## src/rtl/mem_port_arbiter_pkg.sv

```systemverilog
// Shared definitions for the ram256x8 port sequencer: FSM states, requester IDs,
// access size codes and R/W polarity.
`timescale 1ns/1ps
package mem_arb_defs;

  typedef enum logic [1:0] {
    ST_IDLE = 2'd0,
    ST_WAIT = 2'd1,
    ST_DONE = 2'd2
  } arb_state_e;

  typedef enum logic {
    PORT_F = 1'b0,
    PORT_D = 1'b1
  } port_id_e;

  localparam logic [2:0] MS_BYTE = 3'b000;
  localparam logic [2:0] MS_HALF = 3'b001;
  localparam logic [2:0] MS_WORD = 3'b010;

  localparam logic RW_READ  = 1'b1;
  localparam logic RW_WRITE = 1'b0;

  function automatic port_id_e other_port(input port_id_e id);
    return (id == PORT_F) ? PORT_D : PORT_F;
  endfunction

endpackage

```

## src/rtl/mem_port_arbiter_pick.sv

```systemverilog
// Two-way round-robin pick between fetch and data requesters; purely combinational.
`timescale 1ns/1ps
module mem_arb_pick
  import mem_arb_defs::*;
(
  input  logic     f_req,
  input  logic     d_req,
  input  port_id_e last_grant,
  output logic     grant_valid,
  output port_id_e grant_id
);

  // winner selection: a lone requester wins, a tie goes to whoever did not win last
  always_comb begin
    grant_valid = f_req | d_req;
    grant_id    = PORT_F;
    case ({f_req, d_req})
      2'b10:   grant_id = PORT_F;
      2'b01:   grant_id = PORT_D;
      2'b11:   grant_id = other_port(last_grant);
      default: grant_id = PORT_F;
    endcase
  end

endmodule

```

## src/rtl/mem_port_arbiter.sv

```systemverilog
// Sequencer sharing the single ram port between fetch (F) and data (D) requesters
// using the MOV/MOC four-phase handshake; all outputs come straight from flops.
`timescale 1ns/1ps
module mem_port_arbiter
  import mem_arb_defs::*;
#(
  parameter int DW      = 32,
  parameter int AW      = 32,
  parameter int TIMEOUT = 15,
  parameter int CW      = 4
) (
  input  logic          CLK,
  input  logic          RESET,
  input  logic          F_REQ,
  input  logic [AW-1:0] F_ADDR,
  output logic          F_DONE,
  output logic [DW-1:0] F_RDATA,
  input  logic          D_REQ,
  input  logic          D_RW,
  input  logic [2:0]    D_MS,
  input  logic [AW-1:0] D_ADDR,
  input  logic [DW-1:0] D_WDATA,
  output logic          D_DONE,
  output logic [DW-1:0] D_RDATA,
  output logic          ERR,
  output logic          MOV,
  output logic          RW,
  output logic [2:0]    MS,
  output logic [AW-1:0] ADDR,
  output logic [DW-1:0] DIN,
  input  logic          MOC,
  input  logic [DW-1:0] DOUT
);

  localparam logic [CW-1:0] CNT_LAST = CW'(TIMEOUT - 1);

  arb_state_e    state_q, state_d;
  port_id_e      last_grant_q, last_grant_d;
  port_id_e      win_q, win_d;
  logic [CW-1:0] cnt_q, cnt_d;
  logic          mov_q, mov_d;
  logic          rw_q, rw_d;
  logic [2:0]    ms_q, ms_d;
  logic [AW-1:0] addr_q, addr_d;
  logic [DW-1:0] din_q, din_d;
  logic          f_done_q, f_done_d;
  logic          d_done_q, d_done_d;
  logic          err_q, err_d;
  logic [DW-1:0] f_rdata_q, f_rdata_d;
  logic [DW-1:0] d_rdata_q, d_rdata_d;

  logic          grant_valid_s;
  port_id_e      grant_id_s;

  mem_arb_pick u_pick (
    .f_req       (F_REQ),
    .d_req       (D_REQ),
    .last_grant  (last_grant_q),
    .grant_valid (grant_valid_s),
    .grant_id    (grant_id_s)
  );

  // next-state and next-output logic for the IDLE/WAIT/DONE sequence
  always_comb begin
    state_d      = state_q;
    last_grant_d = last_grant_q;
    win_d        = win_q;
    cnt_d        = cnt_q;
    mov_d        = mov_q;
    rw_d         = rw_q;
    ms_d         = ms_q;
    addr_d       = addr_q;
    din_d        = din_q;
    f_done_d     = 1'b0;
    d_done_d     = 1'b0;
    err_d        = 1'b0;
    f_rdata_d    = f_rdata_q;
    d_rdata_d    = d_rdata_q;

    case (state_q)
      ST_IDLE: begin
        cnt_d = {CW{1'b0}};
        // a MOC still high from the ram blocks the grant until it has dropped
        if (grant_valid_s && !MOC) begin
          state_d      = ST_WAIT;
          mov_d        = 1'b1;
          win_d        = grant_id_s;
          last_grant_d = grant_id_s;
          if (grant_id_s == PORT_F) begin
            rw_d   = RW_READ;
            ms_d   = MS_WORD;
            addr_d = F_ADDR;
          end else begin
            rw_d   = D_RW;
            ms_d   = D_MS;
            addr_d = D_ADDR;
            din_d  = D_WDATA;
          end
        end else begin
          state_d = ST_IDLE;
        end
      end

      ST_WAIT: begin
        cnt_d = cnt_q + CW'(1);
        if (MOC) begin
          state_d = ST_DONE;
          mov_d   = 1'b0;
          if (win_q == PORT_F) begin
            f_done_d  = 1'b1;
            f_rdata_d = DOUT;
          end else begin
            d_done_d = 1'b1;
            if (rw_q == RW_READ) begin
              d_rdata_d = DOUT;
            end else begin
              d_rdata_d = d_rdata_q;
            end
          end
        end else if (cnt_q == CNT_LAST) begin
          state_d = ST_DONE;
          mov_d   = 1'b0;
          err_d   = 1'b1;
          if (win_q == PORT_F) begin
            f_done_d = 1'b1;
          end else begin
            d_done_d = 1'b1;
          end
        end else begin
          state_d = ST_WAIT;
        end
      end

      ST_DONE: begin
        cnt_d = {CW{1'b0}};
        // a late MOC after an abort is absorbed here, not by the next access
        if (!MOC) begin
          state_d = ST_IDLE;
        end else begin
          state_d = ST_DONE;
        end
      end

      default: begin
        state_d = ST_IDLE;
        mov_d   = 1'b0;
        cnt_d   = {CW{1'b0}};
      end
    endcase
  end

  // state, counter and output registers with synchronous reset
  always_ff @(posedge CLK) begin
    if (RESET) begin
      state_q      <= ST_IDLE;
      last_grant_q <= PORT_F;
      win_q        <= PORT_F;
      cnt_q        <= {CW{1'b0}};
      mov_q        <= 1'b0;
      rw_q         <= RW_READ;
      ms_q         <= MS_WORD;
      addr_q       <= {AW{1'b0}};
      din_q        <= {DW{1'b0}};
      f_done_q     <= 1'b0;
      d_done_q     <= 1'b0;
      err_q        <= 1'b0;
      f_rdata_q    <= {DW{1'b0}};
      d_rdata_q    <= {DW{1'b0}};
    end else begin
      state_q      <= state_d;
      last_grant_q <= last_grant_d;
      win_q        <= win_d;
      cnt_q        <= cnt_d;
      mov_q        <= mov_d;
      rw_q         <= rw_d;
      ms_q         <= ms_d;
      addr_q       <= addr_d;
      din_q        <= din_d;
      f_done_q     <= f_done_d;
      d_done_q     <= d_done_d;
      err_q        <= err_d;
      f_rdata_q    <= f_rdata_d;
      d_rdata_q    <= d_rdata_d;
    end
  end

  assign F_DONE  = f_done_q;
  assign F_RDATA = f_rdata_q;
  assign D_DONE  = d_done_q;
  assign D_RDATA = d_rdata_q;
  assign ERR     = err_q;
  assign MOV     = mov_q;
  assign RW      = rw_q;
  assign MS      = ms_q;
  assign ADDR    = addr_q;
  assign DIN     = din_q;

endmodule

```

## config.mk

```make
export PLATFORM = asap7
export DESIGN_NAME = mem_port_arbiter
export DESIGN_NICKNAME = d
export VERILOG_FILES = /design/src/rtl/mem_port_arbiter_pkg.sv /design/src/rtl/mem_port_arbiter_pick.sv /design/src/rtl/mem_port_arbiter.sv
export SDC_FILE = /design/constraint.sdc
export NUM_CORES = 1
export LEC_CHECK = 0
export ABC_CLOCK_PERIOD_IN_PS = 230
export BUFFER_PORTS_ARGS = -buffer_cell BUFx4_ASAP7_75t_R
export CAP_MARGIN = 20
export CORE_AREA = 1 1 16.8 17
export CORNER = TC
export CTS_CLUSTER_DIAMETER = 40
export DETAILED_ROUTE_END_ITERATION = 10
export DIE_AREA = 0 0 17.8 18
export PLACE_DENSITY_LB_ADDON = 0.25
export SETUP_SLACK_MARGIN = 10.0
export SYNTH_ARGS = -nofsm -noshare
export SYNTH_HDL_FRONTEND = slang
export SYNTH_SLANG_ARGS = --single-unit
```

## constraint.sdc

```tcl
# times in ps, capacitances in fF
create_clock -name CLK -period 230 [get_ports CLK]
set_input_delay 46 -clock CLK [delete_from_list [all_inputs] [get_ports CLK]]
set_output_delay 46 -clock CLK [all_outputs]
set_load 10 [all_outputs]
```

==> Word level (Yosys, flattened, before mapping) <==
Cells that the tools add are included.
{ "word_totals": {"input_bits": 137, "ff_bits": 143} }
{ "classes": {"add_sub_neg": 1, "mux": 20, "n_bitwise": 4, "eq_ne": 7, "n_reduce_logical": 10} }
{ "ops": {"columns": ["operator", "count"], "rows": [
  ["2-to-1 mux 32 bit", 1],
  ["2-to-1 mux 1 bit", 12],
  ["AND reduction 3 bit", 3],
  ["2-to-1 mux 2 bit", 3],
  ["case mux 2 bit (3 select lines)", 1],
  ["adder 4 x 1 -> 4 bit, second input constant", 1],
  ["== test 2 x 1 -> 1 bit, second input constant", 2],
  ["== test 2 bit, second input constant", 2],
  ["== test 4 bit, second input constant", 1],
  ["AND reduction 4 bit", 1],
  ["2-to-1 mux 3 bit", 1],
  ["inequality test 3 bit, second input constant", 1],
  ["NOT 1 bit", 3],
  ["case mux 1 bit (3 select lines)", 1],
  ["OR reduction 3 bit", 1],
  ["logical NOT 2 bit", 1],
  ["inequality test 2 bit, second input constant", 1],
  ["case mux 1 bit (2 select lines)", 1],
  ["AND reduction 2 bit", 1],
  ["OR reduction 2 bit", 1],
  ["logical AND 1 bit", 1],
  ["logical NOT 1 bit", 1],
  ["OR 1 bit", 1]
]} }

==> Logic depth before layout (Yosys ltp) <==
Gate-level depths: netlist (run 1).
{ "depth": {"depth_word": 4, "ltp_mapped": 6, "ltp_nobuf": 4} }

==> Hierarchy <==
From an unflattened synthesis (run 1), not the netlist that was laid out.
{ "unflattened": {"cells_unflattened": 831, "area_unflattened_um2": 109.117} }
{ "modules_own_cells": {"columns": ["mod", "area_each_um2", "cells_each", "n_inst", "seq_area_each_um2"], "rows": [
  ["mem_port_arbiter", 108.854, 828, 1, 41.699],
  ["mem_arb_pick", 0.262, 3, 1, 0.000]
]} }

==> Worst setup path before layout (run 1) <==
Ideal clock, no wire load.
{ "synth_timing": {"path_type": "flip-flop to flip-flop", "start": "register state_q[0]", "end": "register addr_q[10] (netlist: ADDR[10])", "slack_ps": -11.3, "path_buffers": 2, "path_stages_with_launch": 7, "period_less_slack_ps": 241.3, "arrival_ps": 221.2, "cell_sequence": "DFFHQNx1 -> INVx3 -> OR4x1 -> BUFx6f -> BUFx3 -> NAND2x1 -> OA211x2"} }
{ "synth_between": {"elab_chain_cells": 2} }
{ "synth_lines": {"columns": ["element", "line", "rtl"], "rows": [
  ["start: declaration", "mem_port_arbiter.sv:37", "arb_state_e state_q, state_d;"],
  ["start signal: assignment", "mem_port_arbiter.sv:170", "state_q <= state_d;"],
  ["logical NOT 2 bit", "mem_port_arbiter.sv:80", "case (state_q)"],
  ["AND reduction 2 bit (no line)", null, null],
  ["end signal: assignment", "mem_port_arbiter.sv:162", "addr_q <= {AW{1'b0}};"],
  ["end signal: assignment", "mem_port_arbiter.sv:177", "addr_q <= addr_d;"],
  ["end: declaration", "mem_port_arbiter.sv:44", "logic [AW-1:0] addr_q, addr_d;"]
]} }
No other way between the ends.
A chain may end at the register's enable or synchronous reset.

==> Final worst setup path (run 1) <==
{ "layout_timing": {"start": "register state_q[0]", "end": "register addr_q[17] (netlist: ADDR[17])"} }
Same word-level chain as after synthesis.

==> results of run 1 <==
==> worst min path at each step <==
stage | startpoint | endpoint | depth (start not counted)
after floorplan | RESET | win_q$_SDFFE_PP0P_ | 1
after global placement | RESET | win_q$_SDFFE_PP0P_ | 2
after detailed placement | RESET | win_q$_SDFFE_PP0P_ | 2
after CTS | DOUT[3] | F_RDATA[3]$_SDFFE_PP0P_ | 2
after global routing | D_MS[2] | MS[2]$_SDFFE_PP0P_ | 3
final | D_MS[1] | MS[1]$_SDFFE_PP1P_ | 4
==> worst register-to-register path, stage delays in order (launching register included) <==
cell and delay (ps):
DFFHQNx2 68, INVx3 11, OR4x2 49, BUFx12f 24, BUFx24 33, AO21x1 25
OA211x2 30
==> cell families (layout without fill, tap and decap cells) <==
logic type      count (synthesis)  count (layout)  synth area share [%]
flops                         143             143                 47.06
buf+inv                       197             703                 12.56
compound gates                206             206                 24.96
simple gates                  151             151                 15.06
xor+xnor                        2               2                0.3620
==> report_power, final <==
part           internal (mW)  leakage (nW)  switching (mW)
clock                  0.533          9.81           0.346
combinational          0.344           151           0.320
sequential             0.798          31.9          0.0230
total                   1.67           193           0.689
==> sequential cells by signal, indices dropped and copies added, names as in the netlist <==
| name | flops |
|---|---|
| D_RDATA | 32 |
| cnt_q | 4 |
| MOV | 1 |
| F_RDATA | 32 |
| F_DONE | 1 |
| D_DONE | 1 |
| state_q | 2 |
| ADDR | 32 |
| RW | 1 |
| ERR | 1 |
| MS | 3 |
| win_q | 1 |
| DIN | 32 |
==> metal layers <==
metal | vias up | share of wire (%) | global-route usage, %
M4 | 137 | 13 | 5.801
M1 | 3259 | - | -
M7 | - | 0 | 0
M5 | 0 | 4.7 | 3.449
M6 | 0 | 0 | 0
M3 | 511 | 44 | 16.23
M2 | 4144 | 38 | 20.56
==> what timing repair did <==
item / CTS / global route
pin swaps: 19 / 9
hold endpoints to repair: 76 / 12
setup buffers: 97 / 46
gates resized for setup: 307 / 40
hold buffers: 61 / 6
endpoints found under the setup margin: 269 / 271
gates cloned: 11 / 4
==> layout make-up <==
class	count	area (sq um)	area share, %
timing repair buffer	527	59.19	37.97
sequential	143	41.71	26.75
multi-input combinational	359	37.75	24.21
inverter	144	6.736	4.320
clock buffer	23	5.438	3.488
tap	116	3.383	2.169
clock inverter	9	1.706	1.094
==> cells in the mapped netlist, drive strengths merged <==
master	instances	area share [%]
INV	144	7.1
DFFHQN	143	47
OA211	129	17
NAND2	100	9.9
AO21	66	6.5
BUF	53	5.4
AND2	37	3.7
AND3	8	0.79
AO32	4	0.53
OAI21	3	0.39
AOI21	2	0.26
OR4	2	0.23
XOR2	2	0.36
AO221	1	0.16
NOR2	1	0.099
NOR3	1	0.18
OA21	1	0.12
OR3	1	0.099
OR5	1	0.13
==> flow_summary.toml, run 1 <==
[final_layout]
fin_nets = 1329
final_cell_area_sq_um = 155.9
final_layout_size_suffix_gt1_share_pct = 65.81
antenna_cells = 0
finalNonFillerCells = 1321
final_cell_mix = "BUFx6f, BUFx3, DFFHQNx1"
layout_commonest_cell = "BUFx6f"
fillerInstances = 1189
post-route-util_pct = 63.14
synthToLayoutAreaGrowth_pct = 75.97

[route]
dr.pass1.iters = 3
drc = 0
wl_m2_microns = 971
drt_iter0_markers = 190
wl_microns = 2558
vias = 8051
drtAntennaViolNets = 0
m3_length_microns = 1120
wl_m4_microns = 345
wl_per_cell_microns = 1.936
vias_per_cell = 6.095

[cts]
cts_sinks = 143
clk_pin_slew_ps = 16
insertion_delay_ps = 83
cts_tree = "built"
root_buffer = "BUFx4"
cts.path.max_buffers = 2
htree_num_levels = 4
cts_made_buffers = 17

[timing]
fin_hold_ws_ps = 8.530
fin_setup_tns_ps = -1050
fmax_mhz = 4020
finalMaxSlewViolations = 0
relSlewSlack_pct = 73.56
setup_ws_ps = -18.75
finalCritPeriodShare_pct = 108.2
period_needed_ps = 248.7
clock_skew_ps = 4.984
hold_viol = 0
finalSetupViolations = 96
worst_slew_pin_slew_ps = 84.60
rsz0062_at_grt = "yes"

[critical_path]
critPathLaunch = "state_q[0]$_SDFF_PP0_"
reg2regPathDepth = 6
crit_path_top_delay_cell = "DFFHQNx2"
path_class = "reg2reg"
path_depth = 6
cp.arrival_ps = 324
critical_path.max_fanout = 8
timing.rr.start = "state_q[0]$_SDFF_PP0_"
cp_top_family = "flip-flops"
worstReg2RegEnd = "ADDR[17]$_SDFFE_PP0P_"
r2r_setup_slack_ps = -19
path_cells = "INVx3 -> OR4x2 -> BUFx12f -> BUFx24 -> AO21x1 -> OA211x2"
cp.required_ps = 305
end_kind = "flip-flop"
crit_end = "ADDR[17]$_SDFFE_PP0P_"
slowest_delay_ps = 68
startpoint_type = "flip-flop"
crit_buf_inv = 3

[yosys]
yosysUniqueCellTypes = 23
synth_area_sq_um = 88.60
synth-seq-cells = 143
synth_nets = 836
avgSynthCellArea_sq_um = 0.1268
synthCells = 699
ys_seq_area_share_pct = 47.06
synth_warnings = 1

[pwr]
peakVddDrop_mv = 5.482
power_mw = 2.364
pwr_density_cell_nw_per_um2 = 15160
p_leak_nw = 193.2

[placed_design]
pre_cts_ws_ps = -26.64
port_buffers = 272
globalplace.congestion = 0.5500
place_hpwl_microns = 1616
dp.cells = 1068
dpl-instance-area_sq_um = 120.8

[floorplanning]
ios = 273
die_area_sq_um = 320.4
fp.dieH_microns = 18
rows = 58
initial_core_util_pct = 35.88
core_sq_um = 246.9
fp.dieW_microns = 17.80

[grt]
grt_first_pass_wirelength_microns = 3857
grt_max_degree = 57
grt-ovfl-total = 0
grtUsageTotal_pct = 9.276
grt_pass1_vias = 7728

[outcome]
violations = "setup timing"
status = "complete, but fails checks"

[flow_run]
max-cap-violations = 0

[hold_path]
min_path_type = "in2reg"
Power figures use the tool's default switching activity.
==> inputs of run 2 (changes only) <==
Settings changed: SKIP_LAST_GASP from default to 1.
==> flow_summary.toml, run 2 (synthesized netlist as in run 1, its figures left out) <==
[critical_path]
startpoint_type = "flip-flop"
path_class = "reg2reg"
cp.required_ps = 305
cp.arrival_ps = 324
critical_path.max_fanout = 8
worstReg2RegEnd = "ADDR[17]$_SDFFE_PP0P_"
reg2regPathDepth = 6
timing.rr.start = "state_q[0]$_SDFF_PP0_"
r2r_setup_slack_ps = -19
end_kind = "flip-flop"

[floorplanning]
die_area_sq_um = 320.4
fp.dieW_microns = 17.80
rows = 58
core_sq_um = 246.9
initial_core_util_pct = 35.88
fp.dieH_microns = 18
ios = 273

[cts]
htree_num_levels = 4
cts_tree = "built"
cts_made_buffers = 17
clk_pin_slew_ps = 16
cts_sinks = 143
cts.path.max_buffers = 2
insertion_delay_ps = 83
root_buffer = "BUFx4"

[placed_design]
dpl-instance-area_sq_um = 120.8
globalplace.congestion = 0.5500
dp.cells = 1068
pre_cts_ws_ps = -26.64
port_buffers = 272
place_hpwl_microns = 1616

[final_layout]
seqCellArea_sq_um = 41.71
final_layout_size_suffix_gt1_share_pct = 65.73
final_cell_area_sq_um = 155.9
antenna_cells = 0
fin_nets = 1329
post-route-util_pct = 63.12
fillerInstances = 1189
final_cell_mix = "BUFx6f, BUFx3, DFFHQNx1"
finalNonFillerCells = 1321
synthToLayoutAreaGrowth_pct = 75.91
multi_input_area_sq_um = 37.69
layout_commonest_cell = "BUFx6f"

[pwr]
p_leak_nw = 193.1
combPwrFrac_pct = 28.1
pwr-share-clk_pct = 37.2
power_mw = 2.364
seqPwrFrac_pct = 34.7
pwr_density_cell_nw_per_um2 = 15170
p_int_mw = 1.675
p_sw_mw = 0.6892
sw_frac_of_total_pct = 29.15
peakVddDrop_mv = 5.482

[timing]
rsz0062_at_grt = "yes"
finalSetupViolations = 96
hold_viol = 0
relSlewSlack_pct = 73.49
clock_skew_ps = 5.014
finalMaxSlewViolations = 0
setup_ws_ps = -18.85
fin_setup_tns_ps = -1034
fin_hold_ws_ps = 8.553
fmax_mhz = 4018
worst_slew_pin_slew_ps = 84.84
period_needed_ps = 248.9
finalCritPeriodShare_pct = 108.2

[route]
wl_microns = 2556
dr.pass1.iters = 3
vias_per_cell = 6.086
drc = 0
vias = 8039
drtAntennaViolNets = 0
wl_per_cell_microns = 1.935
drt_iter0_markers = 195

[grt]
grtUsageTotal_pct = 9.276
grt-ovfl-total = 0
grt_pass1_vias = 7728
grt_max_degree = 57
grt_first_pass_wirelength_microns = 3857

[hold_path]
worstHoldPathCells = 4
hold-path-endpoint = "MS[1]$_SDFFE_PP1P_"
min-delay-start = "D_MS[1]"
min_path_type = "in2reg"

[outcome]
violations = "setup timing"
status = "complete, but fails checks"

[flow_run]
max-cap-violations = 0
## run 2: worst max-delay path: stages, from the launching register on
cell and delay, ps:
DFFHQNx2 68, INVx3 10, OR4x2 49, BUFx12f 24
BUFx24 30, AO21x1 22, OA211x2 30
## run 2: cell type report
class,count,share of cell area (%)
clock buffers,23,3.489
well taps,116,2.170
multi-input cells,359,24.18
clock inverters,9,1.094
flip-flops and latches,143,26.76
inverters,144,4.322
repair buffers,527,37.98
## run 2: how the worst max path moves through the flow
stage                     cells past startpoint  slack, ps             startpoint                        to
after detailed placement                      6        -27                  D_REQ        MS[1]$_SDFFE_PP1P_
after global routing                          7        -24     win_q$_SDFFE_PP0P_  F_RDATA[31]$_SDFFE_PP0P_
after floorplan                               5         -2  state_q[0]$_SDFF_PP0_  D_RDATA[10]$_SDFFE_PP0P_
after global placement                        6        -28                  D_REQ        MS[1]$_SDFFE_PP1P_
final                                         6        -19  state_q[0]$_SDFF_PP0_     ADDR[17]$_SDFFE_PP0P_
after CTS                                     6        -15  state_q[0]$_SDFF_PP0_      ADDR[7]$_SDFFE_PP0P_
## run 2: power by group through the flow
stage	logic [mW]	registers, mW	clock network, mW
floorplan	0.348	0.848	0
global placement	0.505	0.851	0
detailed placement	0.505	0.851	0
CTS	0.633	0.820	0.890
global route	0.686	0.821	0.913
finish	0.664	0.821	0.879
## run 2: metal layers
metal  track usage (%)  vias up  wire length (microns)
M1                   -     3259                      -
M2               20.56     4116                    974
M3               16.23      527                   1114
M4               5.801      137                    346
M5               3.449        0                    120
M6                   0        0                      0
M7                   0        -                      0
## run 2: timing repair
action	CTS	global route
gates resized for setup	307	39
hold buffers	61	6
endpoints found under the hold margin	76	12
pin swaps	18	9
setup buffers	97	46
setup endpoints to repair	269	271
cloned	11	4
==> inputs of run 3 (changes only) <==
Settings changed: TNS_END_PERCENT from default to 10.
==> flow_summary.toml, run 3 (synthesized netlist as in run 1, its figures left out) <==
[timing]
relSlewSlack_pct = 54.30
hold_viol = 0
finalMaxSlewViolations = 0
fin_setup_tns_ps = -735.1
fmax_mhz = 4086
rsz0062_at_grt = "yes"
worst_slew_pin_slew_ps = 146.2
finalCritPeriodShare_pct = 106.4
clock_skew_ps = 5.092
setup_ws_ps = -14.74
finalSetupViolations = 200
period_needed_ps = 244.7

[outcome]
status = "complete, but fails checks"
violations = "setup timing"

[critical_path]
crit_buf_inv = 1
cp.required_ps = 298
path_class = "reg2reg"
path_cells = "OR5x1 -> BUFx10 -> NAND2x1 -> OA211x2"
critical_path.max_fanout = 34
slowest_delay_ps = 73
cp.arrival_ps = 313
path_depth = 4
end_kind = "flip-flop"
reg2regPathDepth = 4
startpoint_type = "flip-flop"
crit_path_top_delay_cell = "DFFHQNx2"
cp_top_family = "simple AND/OR/NAND/NOR gates"

[route]
drt_iter0_markers = 168
vias = 7458
drc = 0
vias_per_cell = 6.039
wl_per_cell_microns = 1.810
dr.pass1.iters = 4
wl_microns = 2235
drtAntennaViolNets = 0

[floorplanning]
ios = 273
fp.dieW_microns = 17.80
die_area_sq_um = 320.4
initial_core_util_pct = 35.88
fp.dieH_microns = 18
rows = 58
core_sq_um = 246.9

[pwr]
peakVddDrop_mv = 5.838
pwr_density_cell_nw_per_um2 = 16130
p_leak_nw = 151.4
power_mw = 2.216

[cts]
cts_made_buffers = 17
cts_tree = "built"
insertion_delay_ps = 83
cts_sinks = 143
clk_pin_slew_ps = 16
cts.path.max_buffers = 2
htree_num_levels = 4
root_buffer = "BUFx4"

[grt]
grt_pass1_vias = 7308
grt-ovfl-total = 0
grtUsageTotal_pct = 8.420
grt_first_pass_wirelength_microns = 3526
grt_max_degree = 90

[placed_design]
pre_cts_ws_ps = -24.78
place_hpwl_microns = 1563
dp.cells = 1066
globalplace.congestion = 0.5367
port_buffers = 272

[hold_path]
worstHoldPathCells = 3
min_path_type = "in2reg"

[final_layout]
finalNonFillerCells = 1235
final_layout_size_suffix_gt1_share_pct = 57.82
synthToLayoutAreaGrowth_pct = 55.04
fin_nets = 1244
antenna_cells = 0
fillerInstances = 1264
final_cell_mix = "BUFx4, DFFHQNx1, INVx1"
post-route-util_pct = 55.63
layout_commonest_cell = "BUFx4"

[flow_run]
max-cap-violations = 0
## run 3: changes by cell type in the layout (fill, tap and decap cells not counted), moves of 3 or more
cell	before	now
BUFx4	139	251
INVx2	28	3
BUFx10	18	22
BUFx4f	5	14
BUFx12f	9	4
BUFx3	145	81
BUFx16f	3	0
BUFx6f	158	22
INVx1	115	140
NAND2x1	70	100
NAND2x2	30	0
## run 3: worst min-delay path, stage by stage
cell and delay (ps):
BUFx4 22, AO32x1 21, AND2x2 18
## run 3: cell type report
type | count | area, sq um | area share (%)
repair buffers | 442 | 43.93 | 31.98
clock buffers | 25 | 5.570 | 4.054
flip-flops and latches | 143 | 41.71 | 30.37
well taps | 116 | 3.383 | 2.462
clock inverters | 6 | 0.6269 | 0.4564
inverters | 144 | 6.371 | 4.638
multi-input cells | 359 | 35.78 | 26.05
## run 3: timing repair
item	4_1_cts	5_1_grt
setup buffers	66	2
endpoints found under the hold margin	50	46
pin swaps	1	1
gates cloned	0	2
gates resized for setup	30	9
endpoints found under the setup margin	267	269
hold buffers	44	24
## run 3: metrics by stage
step / cell area [sq um] / hold WS (ps)
after CTS: 135.1 / 0.1272
after global routing: 137.4 / 1.917
after floorplan: 88.79 / 40.71
after global placement: 118.9 / 66.85
after detailed placement: 118.9 / 67.40
final: 137.4 / 9.539
## run 3: routing by layer
metal  part of all wire (%)  global-route usage [%]  wire (microns)  vias up
M7                        0                       0               0        -
M4                       14                   6.297             321      137
M5                      6.4                   3.638             142        0
M2                       40                   18.27             883     3766
M1                        -                       -               -     3088
M3                       40                   13.87             887      467
M6                        0                       0               0        0
## run 3: final timing paths
kind                    startpoint                  endpoint  slack [ps]
max          state_q[0]$_SDFF_PP0_  D_RDATA[31]$_SDFFE_PP0P_         -15
min                        D_MS[2]        MS[2]$_SDFFE_PP0P_          10
max reg2reg  state_q[0]$_SDFF_PP0_  D_RDATA[31]$_SDFFE_PP0P_         -15
min reg2reg     MS[1]$_SDFFE_PP1P_        MS[1]$_SDFFE_PP1P_          68
## run 3: report_power, final
group	internal, mW	total (mW)	switching [mW]
clock network	0.526	0.840	0.314
registers	0.799	0.822	0.0224
logic	0.266	0.554	0.288
